===== src/rtl/c20_pipe.sv =====
// c20_pipe: pipelined multi-channel C20 cone with valid/ready, delivered-vector count and optional MISR (C20_PIPE_MISR_EN)
module c20_pipe #(
  parameter int CHANNELS = 4,
  parameter int CNT_W = 16,
  parameter int SIG_W = 16,
  parameter logic [SIG_W-1:0] SIG_POLY = 16'h002D
) (
  input  logic                    CK,
  input  logic                    RSTn,
  input  logic                    in_valid,
  output logic                    in_ready,
  input  logic [16*CHANNELS-1:0]  in_data,
  output logic                    out_valid,
  input  logic                    out_ready,
  output logic [2*CHANNELS-1:0]   out_data,
  input  logic                    clear,
  output logic [CNT_W-1:0]        vec_count,
  output logic [SIG_W-1:0]        signature
);
  logic en, v1, v2, v3, delivered;
  assign en = ~v3 | out_ready;
  assign in_ready = en;
  assign out_valid = v3;
  assign delivered = v3 & out_ready;
  always_ff @(posedge CK or negedge RSTn)
    if (!RSTn) {v1, v2, v3} <= '0;
    else if (en) {v1, v2, v3} <= {in_valid, v1, v2};
  for (genvar k = 0; k < CHANNELS; k++) begin : g_ch
    logic [15:0] gi;
    logic a, b, c, d, e, f, g1, p, q, r, g2, x, fo;
    assign gi = in_data[16*k +: 16];
    // F is redundant by construction; every term is kept as its own register
    always_ff @(posedge CK or negedge RSTn)
      if (!RSTn) {a, b, c, d, e, f, g1, p, q, r, g2, x, fo} <= '0;
      else if (en) begin
        a  <= gi[0] & gi[1];
        b  <= gi[2] | gi[3] | gi[4];
        c  <= gi[5] & gi[6] & gi[7] & gi[8];
        d  <= gi[9] | gi[10];
        e  <= gi[11] & gi[12];
        f  <= ~(gi[13] & gi[14]);
        g1 <= gi[15];
        p  <= a & b & c;
        q  <= ~c;
        r  <= d & e & f;
        g2 <= g1;
        x  <= q ^ r;
        fo <= ~(p & (q ^ r)) | (q ^ r) | (~q & ~r & g2);
      end
    assign out_data[2*k]   = fo;
    assign out_data[2*k+1] = x;
  end
  always_ff @(posedge CK or negedge RSTn)
    if (!RSTn) vec_count <= '0;
    else if (clear) vec_count <= '0;
    else if (delivered && !(&vec_count)) vec_count <= vec_count + CNT_W'(1);
`ifdef C20_PIPE_MISR_EN
  always_ff @(posedge CK or negedge RSTn)
    if (!RSTn) signature <= '0;
    else if (clear) signature <= '0;
    else if (delivered)
      signature <= (signature << 1) ^ (signature[SIG_W-1] ? SIG_POLY : '0) ^ SIG_W'(out_data);
`else
  assign signature = '0;
`endif
endmodule

===== config.mk =====
export PLATFORM = asap7
export DESIGN_NAME = c20_pipe
export DESIGN_NICKNAME = d
export VERILOG_FILES = /design/src/rtl/c20_pipe.sv
export SDC_FILE = /design/constraint.sdc
export NUM_CORES = 1
export LEC_CHECK = 0
export ABC_CLOCK_PERIOD_IN_PS = 200
export BUFFER_PORTS_ARGS = -buffer_cell BUFx4_ASAP7_75t_R
export CORE_UTILIZATION = 44
export CORNER = BC
export CTS_CLUSTER_DIAMETER = 50
export CTS_CLUSTER_SIZE = 25
export DETAILED_ROUTE_END_ITERATION = 6
export GPL_TIMING_DRIVEN = 0
export MAX_ROUTING_LAYER = M5
export PLACE_DENSITY = 0.77
export SLEW_MARGIN = 0
export SYNTH_ARGS = -nofsm -noshare
export SYNTH_HDL_FRONTEND = slang
export SYNTH_SLANG_ARGS = --single-unit

===== constraint.sdc =====
# times in ps, capacitances in fF
create_clock -name CK -period 200 [get_ports CK]
set_clock_uncertainty 5 [all_clocks]
set_input_delay 50 -clock CK [delete_from_list [all_inputs] [get_ports CK]]
set_output_delay 50 -clock CK [all_outputs]
set_load 5 [all_outputs]

# Yosys cells after proc, flatten, opt, wreduce, memory -nomap -nowiden
# Cells that the tools add are included.
classes:
  reduce_logical: 4
  bitwise: 99
  addsub: 1
  muxes: 2
ops:
  columns: ["cell", "n"]
  rows:
  - ["$and A1 B1 Y1", 53]
  - ["$mux W16", 2]
  - ["$not A1 Y1", 21]
  - ["$or A1 B1 Y1", 21]
  - ["$add A16 B1 Y16 const B", 1]
  - ["$reduce_and A16 Y1", 1]
  - ["$xor A1 B1 Y1", 4]
  - ["$reduce_bool A2 Y1", 1]
  - ["$logic_and A1 B1 Y1", 1]
  - ["$logic_not A1 Y1", 1]
word_totals:
  register_bits: 71
  word_cells: 162

# Depth between registers and ports, before layout
# Gate-level depths: netlist of the first run.
depth:
  word_depth: 5
  depth_mapped: 5
  ltp_nobuf: 5

# Least setup slack after synthesis of the first run
# OpenSTA, ideal clock, no wires.
synth_path:
  path_type: "flip-flop to flip-flop"
  from: "register vec_count[7]"
  to: "register vec_count[11]"
  setup_time_ps: 14.8
  t_arrival_ps: 186.6
  stages_incl_launch_ff: 6
  required_time_ps: 180.2
  synth_period_minus_slack_ps: 206.4
  path_buffers: 0
  path_slack_ps: -6.4
  path_cell_list: "DFFASRHQNx1 > OR4x1 > OR4x2 > NAND3x1 > OR4x1 > AND3x2"
synth_via:
  elab_chain_len: 4
synth_lines:
  columns: ["element", "line", "text"]
  rows:
  - ["start, declared", "17", "output logic [CNT_W-1:0] vec_count,"]
  - ["start signal, assigned", "56", "else if (delivered && !(&vec_count)) vec_count <= vec_count + CNT_W'(1);"]
  - ["parallel branches: the longest is 4 deep, another holds $add A16 B1 Y16", null, null]
# Parallel ways; which one is timed is not known. The select of a mux whose other input is x is not followed.
# A chain may end at the register's enable or synchronous reset.

# Final worst setup path of the first run
layout_path:
  from: "register vec_count[11]"
  to: "register vec_count[0]"
layout_via:
  elab_chain_len: 4
layout_lines:
  columns: ["element", "line"]
  rows:
  - ["$reduce_and A16 Y1", "56"]
  - ["$logic_not A1 Y1", "56"]
  - ["$logic_and A1 B1 Y1", "56"]
  - ["$reduce_bool A2 Y1 (no line)", null]
# Every way passes these cells.

==> impl_metrics.yaml, run 1 <==
logic_synthesis:
  netlist_area_um2: 34.8
  netlist.area_leader.share_pct: 52.3
  synth_cells: 240
  synth-seq-cells: 48
  synth.distinct_cells: 27
  synth_top_area_cell: "DFFASRHQNx1"
  syn_avg_cell_area_um2: 0.145
  async_flop_share_pct: 100
  yosysWarnings: 1
  yosysSeqAreaShare_pct: 52.3
  synth_area_leaders: "DFFASRHQNx1 52%, AO21x1 6.5%, BUFx2 6.3%, INVx1 4.7%, OAI21x1 3.4%"
  synth_ff_type: "DFFASRHQNx1"
power_and_ir_drop:
  cellLeakagePower_uw: 0.0270
  powerDensity_mw_per_mm2: 18000
  total_power_uw: 884
  ir_worst_vdd_v: 0.00539
floorplanning:
  die_h_um: 10.9
  ioPinCount: 111
  initial_core_util_pct: 45.4
  coreArea_um2: 76.5
  die_w_um: 10.9
  num_rows: 32
  dieArea_um2: 119
route:
  via_per_inst: 5.63
  drc: 0
  drt-total-wl_um: 702
  vias: 2605
  wl_per_cell_um: 1.52
  ant_nets: 0
  drt_iter0_markers: 63
  firstDrtPassIters: 3
finish:
  nets: 467
  area_growth_pct: 41.4
  multiInputGateArea_um2: 12.9
  antenna_cells: 0
  seq_area_um2: 18.2
  final_cell_mix: "68 x BUFx4, 48 x DFFASRHQNx1, 48 x TIEHIx1, 35 x INVx1, 34 x BUFx2"
  fin_area_um2: 49.2
  num-fill-cells: 409
  fin_util_pct: 64.3
  drive_above_1_share_pct: 42.6
  layout_commonest_cell: "BUFx4"
sta:
  rsz0062_at_grt: "true"
  finalMaxSlewViolations: 0
  slew_headroom_pct: 68.3
  timing.hold.ws_ps: 9.42
  layout_min_cycle_time_ps: 199
  timing.fmax_ghz: 5.03
  worst_slew_pin_slew_ps: 101
  setup_viol: 0
  min_period_over_period_pct: 99.5
  finalHoldViolCount: 0
grt:
  grt_max_degree: 49
  grt.overflow.total: 0
  grt_pass1_vias: 2590
  grt_usage_pct: 9.60
  grt_first_pass_wirelength_um: 1150
clock_tree:
  holdBufCountCts: 0
  insertion_delay_ps: 43
  cts_root_buf: "BUFx2"
  cts_tree: "done"
  cts_buffers: 5
  clock-sinks: 48
  cts_max_level: 2
  clkTransAtPathRegs_ps: 33
  clockBufferDepth: 2
setup_path:
  path_class: "register to register"
  crit_path_start_kind: "register"
  cp.required_ps: 225
  reg2regPathDepth: 5
  crit_path_end: "vec_count[0]$_DFFE_PN0P_"
  r2r_end: "vec_count[0]$_DFFE_PN0P_"
  rrSetupSlack_ps: 1
  cp-startpoint: "vec_count[11]$_DFFE_PN0P_"
  end_kind: "register"
  arrival_ps: 224
  critPathMaxFanout: 6
  worstReg2RegStart: "vec_count[11]$_DFFE_PN0P_"
min_path:
  hold_path.class: "primary input to async pin"
placed_design:
  port_buffers: 70
  postPlaceCellArea_um2: 46.6
  dp_hpwl_um: 531
  gp_congestion: 0.566
flow_run:
  cap_viol_max_count: 0
outcome:
  outcome: "finished, final reports clean"
cell families after synthesis:
group | synth area share (%)
other | 0.252
buffers and inverters | 10.9
AOI/OAI and AO/OA | 15.9
and+or+nand+nor | 16.8
DFF | 52.3
xor gates and xnor gates | 3.69
final cells by class:
type                            count  share of cell area (%)
Buffer                             29                    4.30
Tie cell                           64                    5.69
Clock buffer                        5                   0.741
Multi-Input combinational cell    123                    26.3
Timing Repair Buffer               90                    18.3
Inverter                           37                    3.44
Sequential cell                    48                    37.0
Clock inverter                      3                   0.445
Tap cell                           64                    3.80
where the power goes:
part / internal (uW) / switching [uW]
combinational: 174 / 171
clock: 43.1 / 121
sequential: 340 / 34.2
total: 557 / 326
routing by layer:
| layer | up-vias | track usage [%] | routed length [um] |
|---|---|---|---|
| M1 | 1015 | - | - |
| M2 | 1373 | 15.7 | 262 |
| M3 | 179 | 15.0 | 345 |
| M4 | 38 | 2.64 | 59 |
| M5 | 0 | 2.74 | 34 |
| M6 | 0 | - | 0 |
| M7 | - | - | 0 |
sequential cells by signal, summed over array words and instances, names as in the netlist:
| name | count |
|---|---|
| g_ch.c | 4 |
| v1 | 1 |
| g_ch.e | 4 |
| v2 | 1 |
| g_ch.r | 4 |
| g_ch.q | 4 |
| vec_count | 16 |
| out_valid | 1 |
| g_ch.x | 4 |
| g_ch.d | 4 |
| g_ch.fo | 1 |
| g_ch.f | 4 |
stage by stage:
| stage | setup WS [ps] | cells | setup TNS (ps) |
|---|---|---|---|
| after global routing | -5.06 | 463 | -20.9 |
| after CTS | 0.116 | 459 | 0 |
| after detailed placement | -48.5 | 436 | -321 |
| after global placement | -48.4 | 436 | -293 |
| after floorplan | -2.41 | 302 | -6.68 |
| final | 1.05 | 463 | 0 |
how the worst min path moves through the flow:
stage / start / endpoint / slack (ps)
3_5_place_dp: v2$_DFFE_PN0P_ / out_valid$_DFFE_PN0P_ / 33
3_3_place_gp: v2$_DFFE_PN0P_ / out_valid$_DFFE_PN0P_ / 32
4_1_cts: clear / vec_count[9]$_DFFE_PN0P_ / 11
5_1_grt: clear / vec_count[9]$_DFFE_PN0P_ / 9
2_1_floorplan: RSTn / g_ch[0].c$_DFFE_PN0P_ / 28
6_report: RSTn / vec_count[1]$_DFFE_PN0P_ / 9
synth_stat cells (all sizes together) (4+ instances only):
library cell  count
OA21              6
OA211             5
XOR2              4
DFFASRHQN        48
OAI21            10
AO21             26
AND2             11
OR3               5
OR4               9
AND3             12
INV              37
BUF              30
XNOR2             4
AND5              4
AOI21             6
NOR2             10
critical path: stages, from the launching register on:
cell and delay, ps:
DFFASRHQNx1 49, OR4x1 31, OR4x2 40, OA21x2 26, XNOR2x2 22, AND2x2 14
timing repair:
| item | 4_1_cts | 5_1_grt |
|---|---|---|
| pin swaps | 6 | 5 |
| gates resized for setup | 7 | 3 |
| endpoints found under the hold margin | 0 | 0 |
| endpoints found under the setup margin | 15 | 18 |
| setup buffers | 16 | 4 |
No activity file was read; power rests on OpenSTA's default activity.
==> run 2: changes to the inputs <==
==> constraint.sdc (replaced) <==
# times in ps, capacitances in fF
create_clock -name CK -period 200 [get_ports CK]
set_clock_uncertainty 5 [all_clocks]
set_input_delay 30 -clock CK [delete_from_list [all_inputs] [get_ports CK]]
set_output_delay 30 -clock CK [all_outputs]
set_load 5 [all_outputs]
==> run 2 against run 1 <==
Worst setup slack lost 0.64 ps. Register-to-register slack is essentially flat. Global-route usage shrank 0.069 points. Wire length shrank 1.4%. Clock power is essentially flat. Utilization shrank 0.46 points. Die area is the same. Design area shrank 0.71%. First-iteration DRC count grew 4.8%. Sequential share of layout area grew 0.27 points. Critical path type unchanged. Largest cell class unchanged.
==> impl_metrics.yaml, run 2 (synthesized netlist as in run 1, its figures left out) <==
clock_tree:
  cts_buffers: 5
  cts_max_level: 2
  clockBufferDepth: 2
  insertion_delay_ps: 43
  cts_tree: "done"
  cts_root_buf: "BUFx2"
  clock-sinks: 48
  clkTransAtPathRegs_ps: 32
grt:
  grt_max_degree: 49
  grt.overflow.total: 0
  grt_usage_pct: 9.53
  grt_first_pass_wirelength_um: 1150
  grt_pass1_vias: 2585
power_and_ir_drop:
  ir_worst_vdd_v: 0.00540
  total_power_uw: 880
  cellLeakagePower_uw: 0.0263
  powerDensity_mw_per_mm2: 18000
finish:
  multiInputGateArea_um2: 12.9
  fin_area_um2: 48.8
  num-fill-cells: 415
  antenna_cells: 0
  drive_above_1_share_pct: 41.9
  largest-register: "vec_count"
  largest_register_ffs: 16
  area_growth_pct: 40.4
  seq_area_um2: 18.2
  layout_commonest_cell: "BUFx4"
  final_cell_mix: "70 x BUFx4, 48 x DFFASRHQNx1, 48 x TIEHIx1, 37 x BUFx2, 36 x INVx1"
  nets: 464
sta:
  finalMaxSlewViolations: 0
  timing.fmax_ghz: 5.01
  rsz0062_at_grt: "true"
  finalHoldViolCount: 0
  worst_slew_pin_slew_ps: 110
  layout_min_cycle_time_ps: 200
  setup_viol: 0
  slew_headroom_pct: 65.5
  min_period_over_period_pct: 99.8
route:
  drt_iter0_markers: 66
  via_per_inst: 5.60
  firstDrtPassIters: 2
  drt-total-wl_um: 692
  drc: 0
  vias: 2578
  ant_nets: 0
  wl_per_cell_um: 1.50
floorplanning:
  initial_core_util_pct: 45.4
  ioPinCount: 111
  die_w_um: 10.9
  coreArea_um2: 76.5
  dieArea_um2: 119
  die_h_um: 10.9
  num_rows: 32
setup_path:
  cpMaxStageDelayCell: "DFFASRHQNx1"
  end_kind: "register"
  path_class: "register to register"
  cp.required_ps: 225
  cpPeakStageDelay_ps: 49
  path_buf_inv: 0
  cp_top_family: "simple AND/OR/NAND/NOR gates"
  arrival_ps: 224
  critPathMaxFanout: 6
  crit_path_start_kind: "register"
  path_cells: "OR4x1 -> OR4x2 -> OA21x2 -> XNOR2x2 -> AND2x2"
placed_design:
  gp_congestion: 0.566
  dp_hpwl_um: 531
  port_buffers: 70
  postPlaceCellArea_um2: 46.6
outcome:
  outcome: "finished, final reports clean"
min_path:
  hold_path.class: "primary input to async pin"
flow_run:
  cap_viol_max_count: 0
run 2: cell count changes in the layout (fill, tap and decap cells not counted):
cell,delta
BUFx2,+3
BUFx3,-6
BUFx4,+2
BUFx4f,-2
INVx1,+1
INVx2,-1
run 2: power by group:
group          leakage [uW]  total (uW)  switching, uW  internal, uW
clock              0.000364         165            122          43.1
combinational        0.0206         341            170           171
sequential          0.00533         374           34.3           340
total                0.0263         880            326           554
run 2: final cells by class:
type / count / area share [%]
sequential: 48 / 37.3
multi-input combinational: 123 / 26.5
timing repair buffer: 87 / 17.7
tie: 64 / 5.73
buffer: 29 / 4.33
tap: 64 / 3.82
inverter: 37 / 3.43
clock buffer: 5 / 0.747
clock inverter: 3 / 0.448
run 2: final timing paths:
| kind | startpoint | endpoint | cells after the start | slack [ps] |
|---|---|---|---|---|
| worst max-delay path | vec_count[11]$_DFFE_PN0P_ | vec_count[0]$_DFFE_PN0P_ | 5 | 0.4 |
| worst min-delay path | RSTn | vec_count[1]$_DFFE_PN0P_ | 2 | 0.3 |
| worst max register to register | vec_count[11]$_DFFE_PN0P_ | vec_count[0]$_DFFE_PN0P_ | 5 | 0.4 |
| worst min register to register | g_ch[0].fo$_DFFE_PN0P_ | g_ch[0].fo$_DFFE_PN0P_ | 1 | 33 |
| max in group asynchronous | RSTn | vec_count[9]$_DFFE_PN0P_ | 2 | 155 |
| min in group CK | in_data[45] | g_ch[2].f$_DFFE_PN0P_ | 3 | 3 |
run 2: per-layer routing:
metal	vias to the layer above	global-route usage (%)	wire, um	share of wire, %
M2	1352	15.5	257	37
M1	1009	-	-	-
M5	0	2.74	34	4.9
M6	0	-	0	0
M7	-	-	0	0
M4	39	2.67	61	8.8
M3	178	14.9	339	49
run 2: stage by stage:
step	TNS [ps]	utilization (%)	cells	setup slack, ps	hold WS [ps]
after floorplan	-6.68	-	302	-2.41	8.10
after global placement	-80.8	60.9	436	-9.72	32.0
after detailed placement	-95.5	60.9	436	-10.9	33.2
after CTS	0	63.8	460	0.595	2.34
after global routing	-20.7	63.8	460	-5.06	0.594
final	0	63.8	460	0.415	0.268
run 2: timing repair:
action	in CTS	in global routing
pin swaps	6	5
setup endpoints to repair	15	10
endpoints found under the hold margin	52	0
gates resized for setup	7	0
setup buffers	14	0
hold buffers	3	0
==> run 3: changes to the inputs <==
CORE_UTILIZATION = 43   (was 44)
PLACE_DENSITY = 0.75   (was 0.77)
SETUP_SLACK_MARGIN = 10.0   (was default)
SLEW_MARGIN = default   (was 0)
==> run 3 against run 2 <==
Highest routed layer unchanged. Worst setup slack worse by 6.9 ps. The run now ends with negative setup slack unresolved. Non-clock buffer count is 13 higher. Utilization is 0.78 points lower. Clock-buffer cell count is 3 higher. Global-route usage is 0.41 points lower. Sequential cell count stayed put. Wire length is 0.14% higher. Worst hold slack worse by 0.16 ps. Sequential power hardly changed.
==> impl_metrics.yaml, run 3 (synthesized netlist as in run 1, its figures left out) <==
route:
  firstDrtPassIters: 3
  wl_per_cell_um: 1.46
  ant_nets: 0
  drt_iter0_markers: 88
  drc: 0
  via_per_inst: 5.45
  drt-total-wl_um: 693
  vias: 2591
setup_path:
  critPathMaxFanout: 8
  end_kind: "register"
  rrSetupSlack_ps: -6
  reg2regPathDepth: 6
  worstReg2RegStart: "vec_count[11]$_DFFE_PN0P_"
  cp.required_ps: 234
  path_class: "register to register"
  r2r_end: "vec_count[6]$_DFFE_PN0P_"
  crit_path_start_kind: "register"
  arrival_ps: 240
placed_design:
  pre_cts_slack_ps: -11.1
  gp_congestion: 0.557
  port_buffers: 70
  dp_hpwl_um: 513
grt:
  grt_first_pass_wirelength_um: 1130
  grt_max_degree: 49
  gr-usage-m2_pct: 15.3
  use_m3_pct: 13.9
  grt_pass1_vias: 2526
  gr-usage-m4_pct: 2.88
  grt_usage_pct: 9.12
  grt_busiest_layer: "M2"
  grt.overflow.total: 0
sta:
  min_period_over_period_pct: 103
  layout_min_cycle_time_ps: 206
  worst_slew_pin_slew_ps: 112
  rsz0062_at_grt: "true"
  finalHoldViolCount: 0
  finalMaxSlewViolations: 0
  layout_setup_ws_ps: -6.47
  setup_viol: 7
  timing.fmax_ghz: 4.84
  slew_headroom_pct: 65.0
power_and_ir_drop:
  pwr-share-clk_pct: 19.7
  cellLeakagePower_uw: 0.0282
  p_comb_share_pct: 39.4
  total_power_uw: 914
  p_int_uw: 596
  powerDensity_mw_per_mm2: 18200
  ir_worst_vdd_v: 0.00487
  seqPwrFrac_pct: 40.9
  swShare_pct: 34.8
  switching_power_uw: 318
floorplanning:
  coreArea_um2: 79.9
  die_h_um: 11.0
  dieArea_um2: 121
  ioPinCount: 111
  die_w_um: 11.0
  initial_core_util_pct: 43.5
  num_rows: 33
min_path:
  hold_path.class: "primary input to async pin"
finish:
  drive_above_1_share_pct: 43.8
  num-fill-cells: 440
  antenna_cells: 0
  largest-register: "vec_count"
  layout_commonest_cell: "BUFx4"
  largest_register_ffs: 16
  final_cell_mix: "68 x BUFx4, 48 x DFFASRHQNx1, 48 x TIEHIx1, 39 x BUFx2, 36 x INVx1"
  area_growth_pct: 44.8
  nets: 477
outcome:
  outcome: "finished, violations left"
  violations: "negative setup slack"
clock_tree:
  clockBufferDepth: 2
  cts_tree: "done"
  cts_max_level: 2
  clkTransAtPathRegs_ps: 31
  cts_buffers: 5
  cts_root_buf: "BUFx2"
  clock-sinks: 48
  insertion_delay_ps: 41
flow_run:
  cap_viol_max_count: 0
run 3: worst max-delay path by stage:
stage                              startpoint                        end  slack [ps]  cells after the start
finish              vec_count[11]$_DFFE_PN0P_   vec_count[6]$_DFFE_PN0P_          -6                      6
global route        vec_count[11]$_DFFE_PN0P_   vec_count[6]$_DFFE_PN0P_         -10                      6
CTS                 vec_count[11]$_DFFE_PN0P_   vec_count[0]$_DFFE_PN0P_         -10                      5
detailed placement   vec_count[0]$_DFFE_PN0P_  vec_count[14]$_DFFE_PN0P_         -11                      5
global placement     vec_count[0]$_DFFE_PN0P_  vec_count[14]$_DFFE_PN0P_         -10                      5
floorplan            vec_count[0]$_DFFE_PN0P_  vec_count[14]$_DFFE_PN0P_          -2                      5
run 3: per-layer routing:
metal | up-vias | routed length, um
M7 | - | 0
M6 | 0 | 0
M4 | 34 | 67
M5 | 0 | 29
M2 | 1355 | 266
M3 | 167 | 329
M1 | 1035 | -
run 3: worst max-delay path, cell delays in order, from the launching register on:
cell         delay (ps)
DFFASRHQNx1          55
OR4x1                32
OR4x2                40
OAI21x1              30
BUFx3                21
OAI21x1               6
AND3x1               13
run 3: timing repair:
item | CTS | global route
setup buffers | 14 | 13
pin swaps | 7 | 5
hold buffers | 3 | 0
endpoints found under the hold margin | 27 | 0
endpoints found under the setup margin | 34 | 17
resized for setup | 8 | 6
run 3: through the flow:
step	instances	TNS (ps)	hold WS (ps)	area, um^2	util [%]
6_report	475	-29.4	0.112	50.3	63.0
5_1_grt	475	-57.6	2.04	50.3	63.0
4_1_cts	463	-61.1	2.44	49.1	61.4
3_5_place_dp	438	-93.0	31.4	46.7	58.4
3_3_place_gp	438	-75.0	31.8	46.7	58.4
2_1_floorplan	302	-3.31	8.10	37.6	-
run 3: power by group through the flow:
stage,logic [uW],registers (uW),clock network (uW)
6_report,360,374,181
5_1_grt,376,376,192
4_1_cts,345,374,184
3_5_place_dp,329,384,0
3_3_place_gp,327,383,0
2_1_floorplan,239,380,0
run 3: layout make-up:
type	count	area (um^2)	area share, %
Buffer	30	2.38	4.72
Clock buffer	8	0.685	1.36
Sequential cell	48	18.2	36.2
Multi-Input combinational cell	123	12.9	25.7
Inverter	37	1.66	3.30
Tie cell	64	2.80	5.56
Tap cell	66	1.92	3.82
Timing Repair Buffer	99	9.75	19.4
